Note: the PDK is modified. The flow below ran on IHP SG13G2 with a modified .lib file, in which the cells' delays, pin capacitances and power were randomly rescaled. The results are therefore not those of the original IHP SG13G2. The other PDK files (.lef, .gds, wire RC) are unchanged.

## src/rtl/kara_pkg.sv

```systemverilog
// Shared widths, sequencer state encoding and Karatsuba recombination for the
// 64x64 multiplier.
package kara_pkg;

  localparam int W = 64;
  localparam int H = W / 2;

  typedef enum logic [2:0] {
    IDLE    = 3'd0,
    MUL_LO  = 3'd1,
    MUL_HI  = 3'd2,
    MUL_MID = 3'd3,
    DONE    = 3'd4
  } state_t;

  // z1 = zm - z0 - z2 cannot go negative because zm = (aL+aH)(bL+bH) >= aL*bL + aH*bH.
  function automatic logic [2*W-1:0] kara_combine(
    input logic [W-1:0] z0,
    input logic [W-1:0] z2,
    input logic [W+1:0] zm
  );
    logic [W+1:0]   w_z1;
    logic [2*W-1:0] w_hi;
    logic [2*W-1:0] w_mid;
    logic [2*W-1:0] w_lo;
    w_z1  = zm - {2'b00, z0} - {2'b00, z2};
    w_hi  = {z2, {W{1'b0}}};
    w_mid = {{(W-2){1'b0}}, w_z1} << H;
    w_lo  = {{W{1'b0}}, z0};
    return w_hi + w_mid + w_lo;
  endfunction

endpackage

```

## src/rtl/mult33_wt.sv

```systemverilog
// Combinational unsigned (H+1)x(H+1) multiplier: partial products reduced with
// 3:2 carry-save layers until two rows remain, then one final adder.
module mult33_wt
  import kara_pkg::*;
(
  input  logic [H:0]   i_a,
  input  logic [H:0]   i_b,
  output logic [W+1:0] o_p
);

  localparam int N      = H + 1;
  localparam int STAGES = 10;

  logic [W+1:0] r_rows [N];
  logic [W+1:0] w_x, w_y, w_z;
  int           w_n;
  int           w_m;

  always_comb begin
    w_x = '0;
    w_y = '0;
    w_z = '0;
    w_n = N;
    w_m = 0;
    for (int i = 0; i < N; i++) begin
      r_rows[i] = i_b[i] ? ({{(W+1-H){1'b0}}, i_a} << i) : '0;
    end
    // Each layer compresses every full group of three rows into a sum and a carry row.
    for (int s = 0; s < STAGES; s++) begin
      if (w_n > 2) begin
        w_m = 0;
        for (int g = 0; g < N / 3; g++) begin
          if (3 * g + 2 < w_n) begin
            w_x = r_rows[3*g];
            w_y = r_rows[3*g+1];
            w_z = r_rows[3*g+2];
            r_rows[w_m]   = w_x ^ w_y ^ w_z;
            r_rows[w_m+1] = ((w_x & w_y) | (w_x & w_z) | (w_y & w_z)) << 1;
            w_m = w_m + 2;
          end
        end
        for (int j = 0; j < N; j++) begin
          if (j >= 3 * (w_n / 3) && j < w_n) begin
            r_rows[w_m] = r_rows[j];
            w_m = w_m + 1;
          end
        end
        w_n = w_m;
      end
    end
    o_p = r_rows[0] + r_rows[1];
  end

endmodule

```

## src/rtl/kara64_seq_ctrl.sv

```systemverilog
// Three-pass Karatsuba sequencer for an unsigned 64x64->128 product through one
// shared 33x33 multiplier, with valid/ready handshakes on both sides.
module kara64_seq_ctrl
  import kara_pkg::*;
(
  input  logic           i_clk,
  input  logic           i_rst,
  input  logic           i_in_valid,
  output logic           o_in_ready,
  input  logic [W-1:0]   i_a,
  input  logic [W-1:0]   i_b,
  output logic           o_out_valid,
  input  logic           i_out_ready,
  output logic [2*W-1:0] o_p,
  output logic           o_busy
);

  state_t         r_state;
  state_t         w_next;
  logic [H-1:0]   r_al, r_ah, r_bl, r_bh;
  logic [W-1:0]   r_z0, r_z2;
  logic [2*W-1:0] r_p;
  logic [H:0]     w_ma, w_mb;
  logic [W+1:0]   w_prod;
  logic           w_accept;

  assign w_accept = i_in_valid && (r_state == IDLE);

  mult33_wt u_mult (
    .i_a (w_ma),
    .i_b (w_mb),
    .o_p (w_prod)
  );

  // Operand select depends on state alone; held at zero outside the three passes.
  always_comb begin
    w_ma = '0;
    w_mb = '0;
    case (r_state)
      MUL_LO: begin
        w_ma = {1'b0, r_al};
        w_mb = {1'b0, r_bl};
      end
      MUL_HI: begin
        w_ma = {1'b0, r_ah};
        w_mb = {1'b0, r_bh};
      end
      MUL_MID: begin
        w_ma = {1'b0, r_al} + {1'b0, r_ah};
        w_mb = {1'b0, r_bl} + {1'b0, r_bh};
      end
      default: ;
    endcase
  end

  always_comb begin
    w_next = r_state;
    case (r_state)
      IDLE:    if (w_accept) w_next = MUL_LO;
      MUL_LO:  w_next = MUL_HI;
      MUL_HI:  w_next = MUL_MID;
      MUL_MID: w_next = DONE;
      DONE:    if (i_out_ready) w_next = IDLE;
      default: w_next = IDLE;
    endcase
  end

  always_ff @(posedge i_clk or posedge i_rst) begin
    if (i_rst) begin
      r_state <= IDLE;
      r_al    <= '0;
      r_ah    <= '0;
      r_bl    <= '0;
      r_bh    <= '0;
      r_z0    <= '0;
      r_z2    <= '0;
      r_p     <= '0;
    end else begin
      r_state <= w_next;
      if (w_accept) begin
        r_al <= i_a[H-1:0];
        r_ah <= i_a[W-1:H];
        r_bl <= i_b[H-1:0];
        r_bh <= i_b[W-1:H];
      end
      if (r_state == MUL_LO) r_z0 <= w_prod[W-1:0];
      if (r_state == MUL_HI) r_z2 <= w_prod[W-1:0];
      if (r_state == MUL_MID) r_p <= kara_combine(r_z0, r_z2, w_prod);
    end
  end

  assign o_p         = r_p;
  assign o_out_valid = (r_state == DONE);
  assign o_in_ready  = (r_state == IDLE);
  assign o_busy      = (r_state != IDLE);

endmodule

```

## config.mk

```make
export PLATFORM = ihp-sg13g2
export DESIGN_NAME = kara64_seq_ctrl
export DESIGN_NICKNAME = d
export VERILOG_FILES = /design/src/rtl/kara_pkg.sv /design/src/rtl/mult33_wt.sv /design/src/rtl/kara64_seq_ctrl.sv
export SDC_FILE = /design/constraint.sdc
export NUM_CORES = 2
export LEC_CHECK = 0
export BUFFER_PORTS_ARGS = -buffer_cell sg13g2_buf_2
export CAP_MARGIN = 20
export CORE_MARGIN = 30
export CORE_UTILIZATION = 25
export CTS_CLUSTER_DIAMETER = 80
export DETAILED_ROUTE_END_ITERATION = 7
export HOLD_SLACK_MARGIN = 0.05
export LIB_FILES = /design/modified/sg13g2_stdcell_typ_1p20V_25C.lib
export PLACE_DENSITY = 0.42
export SKIP_LAST_GASP = 1
export SYNTH_ARGS = -nofsm -noshare
export SYNTH_HDL_FRONTEND = slang
export SYNTH_SLANG_ARGS = --single-unit
```

## constraint.sdc

```tcl
create_clock -name i_clk -period 12.1 [get_ports i_clk]
set_clock_uncertainty 0.1 [all_clocks]
set_input_delay 1.21 -clock i_clk [delete_from_list [all_inputs] [get_ports i_clk]]
set_output_delay 1.21 -clock i_clk [all_outputs]
set_load 0.02 [all_outputs]
```

## ihp-sg13g2_excerpts/config.mk

```make
# Some lines of ihp-sg13g2/config.mk
# The design's config.mk overrides what is set with ?=.
export DONT_USE_CELLS += \
sg13g2_lgcp_1 \
sg13g2_sighold \
sg13g2_slgcp_1 \
sg13g2_dfrbp_2
export IO_PLACER_V ?= Metal2
export IO_PLACER_H ?= Metal3
export CORE_MARGIN ?= 17.5
export PLACE_DENSITY ?= 0.65
export MIN_ROUTING_LAYER    ?= Metal2
export MAX_ROUTING_LAYER    ?= Metal5
```

## ihp-sg13g2_excerpts/tech.lef

```lef
# Some lines of ihp-sg13g2/lef/sg13g2_tech.lef
LAYER Metal2
  TYPE ROUTING ;
  DIRECTION VERTICAL ;
  PITCH 0.48 ;
  WIDTH 0.20 ;
END Metal2
LAYER Metal3
  TYPE ROUTING ;
  DIRECTION HORIZONTAL ;
  PITCH 0.42 ;
  WIDTH 0.20 ;
END Metal3
LAYER Metal4
  TYPE ROUTING ;
  DIRECTION VERTICAL ;
  PITCH 0.48 ;
  WIDTH 0.20 ;
END Metal4
LAYER Metal5
  TYPE ROUTING ;
  DIRECTION HORIZONTAL ;
  PITCH 0.42 ;
  WIDTH 0.20 ;
END Metal5
# Some lines of ihp-sg13g2/lef/sg13g2_stdcell.lef
SITE CoreSite
  CLASS CORE ;
  SIZE 0.48 BY 3.78 ;
END CoreSite
```

## ihp-sg13g2_excerpts/setRC.tcl

```tcl
# Some lines of ihp-sg13g2/setRC.tcl
# Resistance in kohm and capacitance in pF, per um of wire. Final timing uses extracted values instead.
set_layer_rc -layer Metal2 -resistance 2.53519E-03 -capacitance 1.69121E-04
set_layer_rc -layer Metal3 -resistance 1.54329E-03 -capacitance 1.82832E-04
set_layer_rc -layer Metal4 -resistance 6.31424E-04 -capacitance 1.66454E-04
set_layer_rc -layer Metal5 -resistance 6.84051E-04 -capacitance 8.57431E-05
set_wire_rc -signal -resistance 2.07259E-03 -capacitance 1.73072E-04
set_wire_rc -clock -resistance 2.48603E-03 -capacitance 1.44812E-04
```

## ihp-sg13g2_excerpts/modified/cells.lib

```liberty
/* modified .lib (not the original values) */
/* An excerpt, not the whole library; the values are the modified ones that the flow read. Cells:
   for some kinds of gate, the type with the most instances after synthesis. Some cells of the worst
   setup path after layout are included. Some of that path's arcs have their delay table, with only
   the index points near the path's slews and loads. Where several tables fit an arc's edges, the
   slowest sets its delay; tables that set no delay on this path are left out. The other tables are
   samples, cut to their first index points. Other cells, attributes and tables are omitted. */
/* /design/modified/sg13g2_stdcell_typ_1p20V_25C.lib (modified) */
library (sg13g2_stdcell_typ_1p20V_25C) {
  delay_model : table_lookup;
  capacitive_load_unit (1,pf);
  leakage_power_unit : "1pW";
  time_unit : "1ns";
  voltage_unit : "1V";
  nom_voltage : 1.2;
  power_lut_template (POWER_7x7ds1) {
    variable_1 : input_transition_time;
    variable_2 : total_output_net_capacitance;
  }
  lu_table_template (TIMING_DELAY_7x7ds1) {
    variable_1 : input_net_transition;
    variable_2 : total_output_net_capacitance;
  }
  power_lut_template (passive_POWER_7x1ds1) {
    variable_1 : input_transition_time;
  }
  cell (sg13g2_a21o_1) {
    area : 12.7008;
    pin (X) {
      direction : "output";
      function : "((A1*A2)+B1)";
      max_capacitance : 0.3;
      timing () {
        related_pin : "A2";
        timing_sense : positive_unate;
        timing_type : combinational;
        when : "!B1";
        cell_fall (TIMING_DELAY_7x7ds1) {
          index_1 ("0.0186, 0.0966, 0.174");
          index_2 ("0.039, 0.0648, 0.108");
          values ( \
            "0.144873, 0.186603, 0.255952", \
            "0.167803, 0.209604, 0.278968", \
            "0.184667, 0.22657, 0.296043" \
          );
        }
      }
    }
    pin (A1) {
      direction : "input";
      capacitance : 0.0026904;
      rise_capacitance : 0.00268288;
      fall_capacitance : 0.00269794;
    }
    pin (A2) {
      direction : "input";
      capacitance : 0.00277927;
      rise_capacitance : 0.00282288;
      fall_capacitance : 0.00273565;
    }
    pin (B1) {
      direction : "input";
      capacitance : 0.00260531;
      rise_capacitance : 0.002669;
      fall_capacitance : 0.00254164;
    }
  }
  cell (sg13g2_a21oi_1) {
    area : 9.072;
    cell_leakage_power : 57.2385;
    pin (Y) {
      direction : "output";
      function : "!((A1*A2)+B1)";
      max_capacitance : 0.3;
    }
    pin (A1) {
      direction : "input";
      capacitance : 0.00298378;
      rise_capacitance : 0.00295606;
      fall_capacitance : 0.0030115;
    }
    pin (A2) {
      direction : "input";
      capacitance : 0.003019;
      rise_capacitance : 0.00306486;
      fall_capacitance : 0.00297313;
    }
    pin (B1) {
      direction : "input";
      capacitance : 0.00284951;
      rise_capacitance : 0.00291931;
      fall_capacitance : 0.00277971;
    }
  }
  cell (sg13g2_and2_1) {
    area : 9.072;
    cell_leakage_power : 118.345;
    pin (X) {
      direction : "output";
      function : "(A*B)";
      max_capacitance : 0.3;
      timing () {
        related_pin : "A";
        timing_sense : positive_unate;
        timing_type : combinational;
        cell_rise (TIMING_DELAY_7x7ds1) {
          index_1 ("0.0186, 0.0966");
          index_2 ("0.001, 0.0234");
          values ( \
            "0.0556899, 0.113469", \
            "0.0827292, 0.141326" \
          );
        }
      }
    }
    pin (A) {
      direction : "input";
      capacitance : 0.00183064;
      rise_capacitance : 0.00183195;
      fall_capacitance : 0.00182933;
    }
    pin (B) {
      direction : "input";
      capacitance : 0.00182601;
      rise_capacitance : 0.00186444;
      fall_capacitance : 0.00178757;
    }
  }
  cell (sg13g2_buf_1) {
    area : 7.2576;
    cell_leakage_power : 59.5712;
    pin (X) {
      direction : "output";
      function : "A";
      max_capacitance : 0.3;
    }
    pin (A) {
      direction : "input";
      capacitance : 0.00160701;
      rise_capacitance : 0.00162784;
      fall_capacitance : 0.00158618;
    }
  }
  cell (sg13g2_buf_2) {
    area : 9.072;
    pin (X) {
      direction : "output";
      function : "A";
      max_capacitance : 0.6;
      timing () {
        related_pin : "A";
        timing_sense : positive_unate;
        timing_type : combinational;
        cell_rise (TIMING_DELAY_7x7ds1) {
          index_1 ("0.0186, 0.0966, 0.174");
          index_2 ("0.0468, 0.078, 0.1296");
          values ( \
            "0.0996996, 0.134274, 0.191115", \
            "0.130131, 0.164668, 0.221469", \
            "0.150439, 0.185028, 0.2419" \
          );
        }
      }
    }
    pin (A) {
      direction : "input";
      capacitance : 0.00185967;
      rise_capacitance : 0.00189073;
      fall_capacitance : 0.00182862;
    }
  }
  cell (sg13g2_dfrbpq_1) {
    area : 48.9888;
    cell_leakage_power : 280.784;
    pin (Q) {
      direction : "output";
      function : "IQ";
      max_capacitance : 0.3;
      timing () {
        related_pin : "CLK";
        timing_sense : non_unate;
        timing_type : rising_edge;
        cell_fall (TIMING_DELAY_7x7ds1) {
          index_1 ("0.0186, 0.0966, 0.174");
          index_2 ("0.0234, 0.039, 0.0648");
          values ( \
            "0.165203, 0.192547, 0.237679", \
            "0.195014, 0.222466, 0.267574", \
            "0.214965, 0.242387, 0.28748" \
          );
        }
      }
    }
    pin (CLK) {
      direction : "input";
      capacitance : 0.00185569;
      rise_capacitance : 0.00198946;
      fall_capacitance : 0.00169961;
      internal_power () {
        rise_power (passive_POWER_7x1ds1) {
          index_1 ("0.0186, 0.0966, 0.174");
          values ( \
            "0.0167911, 0.016204, 0.0162441" \
          );
        }
      }
    }
    pin (D) {
      direction : "input";
      capacitance : 0.000951145;
      rise_capacitance : 0.000944385;
      fall_capacitance : 0.000957912;
    }
    pin (RESET_B) {
      direction : "input";
      capacitance : 0.00340806;
      rise_capacitance : 0.00341472;
      fall_capacitance : 0.00340251;
    }
    ff (IQ,IQN) {
      clear : "RESET_B'";
      clocked_on : "CLK";
      next_state : "D";
    }
  }
  cell (sg13g2_inv_1) {
    area : 5.4432;
    cell_leakage_power : 37.8019;
    pin (Y) {
      direction : "output";
      function : "!(A)";
      max_capacitance : 0.3;
      timing () {
        related_pin : "A";
        timing_sense : negative_unate;
        timing_type : combinational;
        cell_rise (TIMING_DELAY_7x7ds1) {
          index_1 ("0.0186, 0.0966, 0.174");
          index_2 ("0.001, 0.0234");
          values ( \
            "0.0178913, 0.0738603", \
            "0.0346551, 0.11082", \
            "0.0430296, 0.140096" \
          );
        }
      }
    }
    pin (A) {
      direction : "input";
      capacitance : 0.00249468;
      rise_capacitance : 0.0025397;
      fall_capacitance : 0.00244967;
    }
  }
  cell (sg13g2_mux2_1) {
    area : 18.144;
    cell_leakage_power : 169.974;
    pin (X) {
      direction : "output";
      function : "(!S*A0)+(S*A1)";
      max_capacitance : 0.3;
      timing () {
        related_pin : "A0";
        timing_sense : positive_unate;
        timing_type : combinational;
        cell_rise (TIMING_DELAY_7x7ds1) {
          index_1 ("0.0186, 0.0966, 0.174");
          index_2 ("0.001, 0.0234, 0.039");
          values ( \
            "0.104979, 0.198819, 0.257803", \
            "0.152169, 0.246451, 0.305563", \
            "0.184282, 0.27975, 0.339052" \
          );
        }
      }
    }
    pin (A0) {
      direction : "input";
      capacitance : 0.00194638;
      rise_capacitance : 0.00197611;
      fall_capacitance : 0.00191666;
    }
    pin (A1) {
      direction : "input";
      capacitance : 0.00201923;
      rise_capacitance : 0.00204883;
      fall_capacitance : 0.00198962;
    }
    pin (S) {
      direction : "input";
      capacitance : 0.00353522;
      rise_capacitance : 0.00356761;
      fall_capacitance : 0.00350282;
    }
  }
  cell (sg13g2_nand2_1) {
    area : 7.2576;
    cell_leakage_power : 56.8719;
    pin (Y) {
      direction : "output";
      function : "!(A*B)";
      max_capacitance : 0.3;
    }
    pin (A) {
      direction : "input";
      capacitance : 0.00277049;
      rise_capacitance : 0.00281053;
      fall_capacitance : 0.00273045;
    }
    pin (B) {
      direction : "input";
      capacitance : 0.002859;
      rise_capacitance : 0.00297219;
      fall_capacitance : 0.00274579;
    }
  }
  cell (sg13g2_nand4_1) {
    area : 10.8864;
    pin (Y) {
      direction : "output";
      function : "!(A*B*C*D)";
      max_capacitance : 0.3;
      timing () {
        related_pin : "C";
        timing_sense : negative_unate;
        timing_type : combinational;
        cell_fall (TIMING_DELAY_7x7ds1) {
          index_1 ("0.0186, 0.0966");
          index_2 ("0.0234, 0.039, 0.0648");
          values ( \
            "0.277683, 0.409991, 0.62845", \
            "0.31007, 0.442828, 0.661911" \
          );
        }
      }
    }
    pin (A) {
      direction : "input";
      capacitance : 0.00275619;
      rise_capacitance : 0.00278637;
      fall_capacitance : 0.002726;
    }
    pin (B) {
      direction : "input";
      capacitance : 0.00288993;
      rise_capacitance : 0.0029827;
      fall_capacitance : 0.00279714;
    }
    pin (C) {
      direction : "input";
      capacitance : 0.00290791;
      rise_capacitance : 0.00301288;
      fall_capacitance : 0.00280293;
    }
    pin (D) {
      direction : "input";
      capacitance : 0.00287937;
      rise_capacitance : 0.00299642;
      fall_capacitance : 0.00276232;
    }
  }
  cell (sg13g2_nor2_1) {
    area : 7.2576;
    cell_leakage_power : 38.1448;
    pin (Y) {
      direction : "output";
      function : "!(A+B)";
      max_capacitance : 0.3;
      timing () {
        related_pin : "A";
        timing_sense : negative_unate;
        timing_type : combinational;
        cell_rise (TIMING_DELAY_7x7ds1) {
          index_1 ("0.0186, 0.0966, 0.174");
          index_2 ("0.001, 0.0234, 0.039, 0.0648");
          values ( \
            "0.0436258, 0.179834, 0.273204, 0.427314", \
            "0.068235, 0.212202, 0.305886, 0.46062", \
            "0.0816067, 0.240444, 0.335323, 0.490158" \
          );
        }
      }
    }
    pin (A) {
      direction : "input";
      capacitance : 0.00258458;
      rise_capacitance : 0.00256035;
      fall_capacitance : 0.0026088;
    }
    pin (B) {
      direction : "input";
      capacitance : 0.0024812;
      rise_capacitance : 0.00254385;
      fall_capacitance : 0.00241854;
    }
  }
  cell (sg13g2_o21ai_1) {
    area : 9.072;
    cell_leakage_power : 96.2464;
    pin (Y) {
      direction : "output";
      function : "!((A1+A2)*B1)";
      max_capacitance : 0.3;
      timing () {
        related_pin : "A2";
        timing_sense : negative_unate;
        timing_type : combinational;
        cell_fall (TIMING_DELAY_7x7ds1) {
          index_1 ("0.0966, 0.174, 0.3294");
          index_2 ("0.001, 0.0234, 0.039");
          values ( \
            "0.0456729, 0.123181, 0.170643", \
            "0.054948, 0.144286, 0.193997", \
            "0.0659203, 0.178273, 0.233969" \
          );
        }
      }
      internal_power () {
        related_pin : "B1";
        rise_power (POWER_7x7ds1) {
          index_1 ("0.0186, 0.0966, 0.174");
          index_2 ("0.001, 0.0234, 0.039");
          values ( \
            "0.00267552, 0.00348686, 0.00347482", \
            "0.00243322, 0.00311398, 0.00317555", \
            "0.00266747, 0.00288545, 0.00310087" \
          );
        }
      }
    }
    pin (A1) {
      direction : "input";
      capacitance : 0.00236009;
      rise_capacitance : 0.00242493;
      fall_capacitance : 0.00229524;
    }
    pin (A2) {
      direction : "input";
      capacitance : 0.00233842;
      rise_capacitance : 0.00246928;
      fall_capacitance : 0.00220756;
    }
    pin (B1) {
      direction : "input";
      capacitance : 0.00224674;
      rise_capacitance : 0.00230973;
      fall_capacitance : 0.00218375;
    }
  }
  cell (sg13g2_or2_1) {
    area : 9.072;
    cell_leakage_power : 91.916;
    pin (X) {
      direction : "output";
      function : "(A+B)";
      max_capacitance : 0.3;
    }
    pin (A) {
      direction : "input";
      capacitance : 0.00214781;
      rise_capacitance : 0.00213959;
      fall_capacitance : 0.00215603;
    }
    pin (B) {
      direction : "input";
      capacitance : 0.00199849;
      rise_capacitance : 0.0020436;
      fall_capacitance : 0.00195338;
    }
  }
  cell (sg13g2_or3_1) {
    area : 12.7008;
    pin (X) {
      direction : "output";
      function : "(A+B+C)";
      max_capacitance : 0.3;
      timing () {
        related_pin : "B";
        timing_sense : positive_unate;
        timing_type : combinational;
        cell_rise (TIMING_DELAY_7x7ds1) {
          index_1 ("0.0186, 0.0966, 0.174");
          index_2 ("0.001, 0.0234");
          values ( \
            "0.0706118, 0.146664", \
            "0.114963, 0.191726", \
            "0.14424, 0.222462" \
          );
        }
      }
    }
    pin (A) {
      direction : "input";
      capacitance : 0.00225698;
      rise_capacitance : 0.00226618;
      fall_capacitance : 0.00224778;
    }
    pin (B) {
      direction : "input";
      capacitance : 0.00219904;
      rise_capacitance : 0.00223101;
      fall_capacitance : 0.00216707;
    }
    pin (C) {
      direction : "input";
      capacitance : 0.00209068;
      rise_capacitance : 0.00217447;
      fall_capacitance : 0.0020069;
    }
  }
  cell (sg13g2_xnor2_1) {
    area : 14.5152;
    cell_leakage_power : 87.6452;
    pin (Y) {
      direction : "output";
      function : "!(A^B)";
      max_capacitance : 0.3;
      timing () {
        related_pin : "B";
        timing_sense : positive_unate;
        timing_type : combinational;
        when : "A";
        cell_fall (TIMING_DELAY_7x7ds1) {
          index_1 ("0.0186, 0.0966");
          index_2 ("0.001, 0.0234, 0.039");
          values ( \
            "0.0863279, 0.195828, 0.272174", \
            "0.12475, 0.237145, 0.313756" \
          );
        }
      }
      internal_power () {
        related_pin : "B";
        rise_power (POWER_7x7ds1) {
          index_1 ("0.0186, 0.0966, 0.174");
          index_2 ("0.001, 0.0234, 0.039");
          values ( \
            "0.00906831, 0.00903062, 0.00882489", \
            "0.00868392, 0.00886364, 0.00881996", \
            "0.00869028, 0.00887953, 0.00881684" \
          );
        }
      }
    }
    pin (A) {
      direction : "input";
      capacitance : 0.0053407;
      rise_capacitance : 0.00537223;
      fall_capacitance : 0.00530917;
    }
    pin (B) {
      direction : "input";
      capacitance : 0.00483389;
      rise_capacitance : 0.00485413;
      fall_capacitance : 0.00481366;
    }
  }
}
```

(results with the modified .lib)
# Word-level counts from Yosys, hierarchy flattened
# Cells that the tools add are included.
# W data, S select, Z words.
# classes
n_addsub	7
eq_ne	6
n_mux	38
n_bitwise	217
reduce_logical	4
# op_table
operator	count
$and A65 B65 Y65	93
$or A65 B65 Y65	62
$xor A66 B66 Y66	51
$pmux W33 S3	2
$sub A66 B64 Y66	2
$add A128 B64 Y128	1
$add A128 B98 Y128	1
$add A32 B32 Y33	2
$add A66 B66 Y66	1
$xor A66 B35 Y66	1
$xor A66 B38 Y66	1
$xor A66 B41 Y66	1
$xor A66 B44 Y66	1
$xor A66 B47 Y66	1
$xor A66 B50 Y66	1
$xor A66 B53 Y66	1
$xor A66 B56 Y66	1
$xor A66 B59 Y66	1
$xor A66 B62 Y66	1
$xor A66 B65 Y66	1
$mux W65	1
$mux W64	1
$mux W63	1
$mux W62	1
other kinds (39)	42
# totals
regBits	387
inputBits	132
output_inout_bits	131
elab_cells	280

# Logic depth before layout (Yosys ltp)
# logic_depth
depth_word	32
ltp_mapped	101
mapped_depth_nobuf	65

# Cells and area by module
# From an unflattened synthesis, not the netlist that was laid out.
# hier_totals
cells_unflattened	13486
area_unflattened_um2	149982.3
# by_module_without_submodules
module	n_inst	cells_each	area_each_um2	seq_area_each_um2
mult33_wt	1	8914	89401.6	0.0
kara64_seq_ctrl	1	4572	60580.8	18958.7

# Least setup slack after synthesis
# No wires, ideal clock.
# synth_path
path_kind	register -> register
start	register r_al[0]
end	register r_p[110], in the netlist o_p[110]
setup_ns	0.094
t_arrival_ns	7.954
required_time_ns	11.906
slack_ns	3.952
stages_incl_launch_ff	88
path_buffers	24
synth_period_minus_slack_ns	8.148
cell_sequence	dfrbpq_1 buf_4 and2_1 buf_4 a221oi_1 buf_4 o21ai_1 buf_4 a221oi_1 buf_4 nor3_2 buf_8 or4_1 buf_8 nand4_1 buf_2 buf_8 and3_1 [52 not listed] nand2_1 o21ai_1 a22oi_1 or2_1 buf_2 a22oi_1 buf_4 nor3_1 nor4_2 o21ai_1 nor3_1 a21o_1 buf_8 and2_1 buf_8 and4_1 xnor2_1 o21ai_1
# synth_between
elab_chain_cells	32
elab_cells_between_ends	257
# synth_lines
item	line_no	source
start, declared	kara64_seq_ctrl.sv:20	logic [H-1:0] r_al, r_ah, r_bl, r_bh;
start signal, assigned	kara64_seq_ctrl.sv:81	r_al <= i_a[H-1:0];
$add A32 B32 Y33	kara64_seq_ctrl.sv:49	w_ma = {1'b0, r_al} + {1'b0, r_ah};
$pmux W33 S3 (*)	kara64_seq_ctrl.sv:39	case (r_state)
$mux W33, or another cell as far along	mult33_wt.sv:26	r_rows[i] = i_b[i] ? ({{(W+1-H){1'b0}}, i_a} << i) : '0;
$and A65 B65 Y65	mult33_wt.sv:38	r_rows[w_m+1] = ((w_x & w_y) | (w_x & w_z) | (w_y & w_z)) << 1;
$or A65 B65 Y65 (2 in series)	mult33_wt.sv:38	
$and A65 B65 Y65	mult33_wt.sv:38	
$or A65 B65 Y65 (2 in series)	mult33_wt.sv:38	
$and A65 B65 Y65	mult33_wt.sv:38	
[11 not listed]	--	
$and A65 B65 Y65	mult33_wt.sv:38	
$or A65 B65 Y65 (2 in series)	mult33_wt.sv:38	
$and A65 B65 Y65	mult33_wt.sv:38	
$or A65 B65 Y65 (2 in series)	mult33_wt.sv:38	
$add A66 B66 Y66 (*)	mult33_wt.sv:51	o_p = r_rows[0] + r_rows[1];
$sub A66 B64 Y66 (*) (2 in series)	kara_pkg.sv:26	w_z1 = zm - {2'b00, z0} - {2'b00, z2};
$add A128 B98 Y128 (*)	kara_pkg.sv:30	return w_hi + w_mid + w_lo;
$add A128 B64 Y128 (*)	kara_pkg.sv:30	
end signal, assigned	kara64_seq_ctrl.sv:88	if (r_state == MUL_MID) r_p <= kara_combine(r_z0, r_z2, w_prod);
end, declared	kara64_seq_ctrl.sv:22	logic [2*W-1:0] r_p;
# Mark *: on every way between the ends. The rest lies on a longest branch, timed or not.
# A chain may end at the register's enable or synchronous reset.

# Final worst setup path
# layout_path
start	register r_ah[1]
end	register r_p[125], in the netlist o_p[125]
# layout_between
elab_chain_cells	32
elab_cells_between_ends	257
# layout_lines
item	line_no	source
start, declared	kara64_seq_ctrl.sv:20	
start signal, assigned	kara64_seq_ctrl.sv:82	r_ah <= i_a[W-1:H];
$add A32 B32 Y33	kara64_seq_ctrl.sv:49	
$pmux W33 S3 (*)	kara64_seq_ctrl.sv:39	
$mux W33, or another cell as far along	mult33_wt.sv:26	
$and A65 B65 Y65	mult33_wt.sv:38	
$or A65 B65 Y65 (2 in series)	mult33_wt.sv:38	
$and A65 B65 Y65	mult33_wt.sv:38	
$or A65 B65 Y65 (2 in series)	mult33_wt.sv:38	
$and A65 B65 Y65	mult33_wt.sv:38	
[11 not listed]	--	
$and A65 B65 Y65	mult33_wt.sv:38	
$or A65 B65 Y65 (2 in series)	mult33_wt.sv:38	
$and A65 B65 Y65	mult33_wt.sv:38	
$or A65 B65 Y65 (2 in series)	mult33_wt.sv:38	
$add A66 B66 Y66 (*)	mult33_wt.sv:51	
$sub A66 B64 Y66 (*) (2 in series)	kara_pkg.sv:26	
$add A128 B98 Y128 (*)	kara_pkg.sv:30	
$add A128 B64 Y128 (*)	kara_pkg.sv:30	
# Marks and branches as above.

# Use of the excerpt's cells after synthesis
# synth_cells_by_type
lib_cell	count	total_area_um2
nand2_1	1839	13346.7
xnor2_1	1816	26359.6
buf_1	1757	12751.6
o21ai_1	1485	13471.9
nor2_1	1481	10748.5
a21oi_1	1100	9979.2
inv_1	401	2182.7
dfrbpq_1	387	18958.7
a21o_1	373	4737.4
buf_2	340	3084.5
and2_1	323	2930.3
or2_1	239	2168.2
mux2_1	224	4064.3
nand4_1	174	1894.2
or3_1	117	1486.0
other types (26)	2980	35592.5
total	15036	163756.3

# Slew, load and delay along the final worst setup path
# Extracted parasitics: loads include the wires, and delays are computed at the effective capacitance, not at the whole load.
# layout_launch
path_kind	register -> register
launch_clock_arrival_ns	0.2685
# layout_path_arcs
lib_cell	pins	edges	wire_delay_in_ns	in_slew_ns	output_load_pF	arc_delay_ns	t_out_ns
dfrbpq_1	CLK->Q	rise->fall	0.0000	0.0165	0.0276	0.1717	0.4402
nor2_1	A->Y	fall->rise	0.0003	0.0714	0.0243	0.2068	0.6473
or3_1	A->X	rise->rise	0.0001	0.2205	0.0293	0.2640	0.9114
a221oi_1	B1->Y	rise->fall	0.0007	0.1439	0.0041	0.0760	0.9881
a221oi_1	B2->Y	fall->rise	0.0000	0.0599	0.0293	0.2695	1.2577
buf_1	A->X	rise->rise	0.0011	0.2998	0.0096	0.1216	1.3804
buf_1	A->X	rise->rise	0.0001	0.0436	0.0522	0.1618	1.5423
or3_1	B->X	rise->rise	0.0012	0.1717	0.0200	0.2094	1.7529
a21o_1	A1->X	rise->rise	0.0003	0.1037	0.0076	0.1006	1.8538
nand4_1	C->Y	rise->fall	0.0000	0.0330	0.0247	0.2946	2.1484
buf_1	A->X	fall->fall	0.0007	0.3214	0.0401	0.1814	2.3305
buf_1	A->X	fall->fall	0.0010	0.1037	0.0861	0.2179	2.5493
[47 not listed]	--	--	--	--	--	--	--
a21o_1	A1->X	rise->rise	0.0008	0.0709	0.0109	0.0979	10.0617
a22oi_1	A2->Y	rise->fall	0.0001	0.0413	0.0124	0.0767	10.1385
a221oi_1	B2->Y	fall->rise	0.0001	0.0768	0.0058	0.1236	10.2622
o21ai_1	A2->Y	rise->fall	0.0001	0.1008	0.0147	0.0939	10.3562
or2_2	B->X	fall->fall	0.0002	0.0757	0.0068	0.1703	10.5267
a21o_1	A2->X	fall->fall	0.0000	0.0442	0.0406	0.1538	10.6806
nand3_1	A->Y	fall->rise	0.0021	0.0971	0.0131	0.1017	10.7844
buf_2	A->X	rise->rise	0.0000	0.0852	0.0567	0.1351	10.9195
buf_1	A->X	rise->rise	0.0030	0.0967	0.0121	0.0915	11.0140
nor2_2	A->Y	rise->fall	0.0001	0.0467	0.0054	0.0408	11.0550
xnor2_1	B->Y	fall->fall	0.0000	0.0256	0.0038	0.1033	11.1583
o21ai_1	A2->Y	fall->rise	0.0000	0.0612	0.0011	0.0550	11.2133
# layout_path_end
t_arrival_ns	11.2133
required_time_ns	12.1942
slack_ns	0.9809

(results with the modified .lib)
==> impl_metrics.tcl <==
set metrics [dict create \
    setup_viol 0 \
    ys.warnings.count 1 \
    use_metal2_pct 18.5 \
    drv_slew 0 \
    period_needed_ns 11.12 \
    die_h_um 869 \
    cts_buffers 82 \
    synth_area_leaders "xnor2_1, dfrbpq_1, o21ai_1" \
    multi_input_area_sq_um 123000 \
    final_common_cell "nand2_1" \
    slew_headroom_pct 67.0 \
    synth.distinct_cells 41 \
    antenna_found_initial 9 \
    grt_use_metal3_pct 16.6 \
    area_delta_synth_final_pct -2.31 \
    wirelength_mm 544 \
    rows 214 \
    wire_per_inst_um 38.1 \
    start_util_pct 25.0 \
    setup_ws_ns 0.981 \
    nFillCells 47100 \
    final_hold_viol_count 0 \
    synth_seq_cells 387 \
    first_pass_iters 5 \
    syn_area_per_cell_sq_um 10.9 \
    clock_latency_ns 0.29 \
    die_w_um 869 \
    layout_common_cells "nand2_1, xnor2_1, o21ai_1, nor2_1, a21oi_1" \
    period_share_pct 91.9 \
    top_usage_layer "Metal2" \
    arrival_ns 11.21 \
    critPathBufInv 8 \
    rsz0062_at_grt "no" \
    hold_path_class "register to register" \
    tightest_slew_ns 0.827 \
    syn_inst 15000 \
    drive_gt1_share_pct 4.26 \
    diodes 0 \
    required_ns 12.19 \
    via_per_inst 6.74 \
    vias 96200 \
    seq_area_frac_synth_pct 11.6 \
    synth_top_area_share_pct 16.1 \
    cpLargestDelayFamily "simple AND/OR/NAND/NOR gates" \
    cts_tree "built" \
    grt_max_degree 9 \
    track_usage_pct 8.85 \
    slowest_stage "xnor2_1" \
    fmax_mhz 89.9 \
    synth_nets 15200 \
    syn_area_sq_um 164000 \
    globalRouteOverflowTotal 0 \
    status "completed" \
    path_class "register to register" \
    gp_congestion 0.525 \
    worst_setup_path_start_kind "register" \
    io_pins 263 \
    tapCellCount 0 \
    grt_pass1_vias 91800 \
    cpPeakStageDelay_ns 0.40 \
    clk_path_buf_depth 4 \
    drtIter0Drc 5984 \
    clkTransAtPathRegs_ns 0.02 \
    core_sq_um 654000 \
    worst_setup_path_end_kind "register" \
    dpl_worst_slack_ns 0.150 \
    ant_nets 0 \
    drc 0 \
    port_buffers 262 \
    grt_use_metal4_pct 0.405 \
    grt_pass1_wl_mm 752 \
    synth_top_area_cell "xnor2_1" \
    dieArea_sq_um 756000 \
    cp_max_fo 8 \
    fin_setup_tns_ns 0 \
    ctsHtreeMaxLevel 4 \
    fin_nets 14400 \
    drv_fanout 0 \
    seq_area_sq_um 19000 \
    cts.sinks 387 \
    cts_root_buffer "buf_16" \
    place_hpwl_mm 472 \
    max-cap-violations 0 \
]
==> cell families after synthesis <==
logic type,after synthesis,synth area share (%)
buffers and inverters,2725,13.3
flip-flops,387,11.6
XOR/XNOR,2384,21.1
AND/OR/NAND/NOR,5764,29.7
AO/OA/AOI/OAI,3552,21.8
multiplexers,224,2.48
==> worst reg2reg max path, delay by kind of cell, from the launching register on <==
family,cells,stage delay [ns]
and+or+nand+nor,24,3.55
xor gates and xnor gates,13,3.18
AOI/OAI and AO/OA,25,2.90
buffers and inverters,8,1.13
DFF,1,0.17
==> what timing repair did <==
action | 4_1_cts | 5_1_grt
endpoints found under the setup margin | 0 | 37
gates resized for setup | 0 | 20
hold buffers | 0 | 0
setup buffers | 0 | 171
==> sequential cells by signal, indices dropped and copies added (netlist names) <==
register  flops
o_p         128
r_z0         64
r_z2         64
r_ah         32
r_al         32
r_bh         32
r_bl         32
r_state       3
==> Yosys cell counts <==
master and number:
and2_1 323, nand2_1 1839, buf_16 1, inv_4 1
a22oi_1 303, dfrbpq_1 387, nor2_1 1481, nor2b_2 5
nand4_1 174, nor4_1 87, and3_2 10, buf_4 178
buf_1 1757, a221oi_1 275, and4_1 59, nand2b_2 3
nand3b_1 50, nor4_2 10, mux2_1 224, nor2_2 28
nand2_2 15, buf_2 340, buf_8 45, nand3_1 415
or4_1 51, o21ai_1 1485, and3_1 86, inv_2 2
a21oi_2 16, nor2b_1 196, a21oi_1 1100, nor3_2 22
inv_1 401, or3_1 117, or2_1 239, nor3_1 289
or2_2 1, a21o_1 373, xnor2_1 1816, nand2b_1 264
xor2_1 568
==> layout make-up <==
class,instances,share of cell area [%]
Clock buffer,103,2.71
Clock inverter,7,0.0386
Inverter,404,1.38
Multi-Input combinational cell,11900,77.0
Sequential cell,387,11.9
Timing Repair Buffer,1459,7.03
==> path summary, 6_finish.rpt <==
| path | slack [ns] | start | endpoint | cells after the start |
|---|---|---|---|---|
| max | 0.98 | r_ah[1] | o_p[125] | 70 |
| min | 0.11 | o_p[74] | o_p[74] | 2 |
| max reg2reg | 0.98 | r_ah[1] | o_p[125] | 70 |
| min reg2reg | 0.11 | o_p[74] | o_p[74] | 2 |
| max in group asynchronous | 9.52 | i_rst | r_bh[31] | 9 |
| min in group asynchronous | 1.17 | i_rst | o_p[81] | 3 |
==> routing by layer <==
layer	vias up	routed length [um]	part of all wire (%)
Metal1	47900	-	-
Metal2	45400	240000	44
Metal3	2815	275000	50
Metal4	121	27100	5.0
Metal5	-	2520	0.46
==> per-stage QoR <==
step                util, %  std cells  area, sq um  hold WS, ns
finish                 24.5      14300       160000        0.113
floorplan                 -      15000       164000        0.149
global placement       23.6      14000       154000        0.112
CTS                    24.2      14100       159000        0.118
global route           24.5      14300       160000        0.128
detailed placement     23.6      14000       154000        0.113
Power is left out: the tool's default activity adds up to more than one toggle a clock period on the data nets, which glitch-free logic cannot reach.
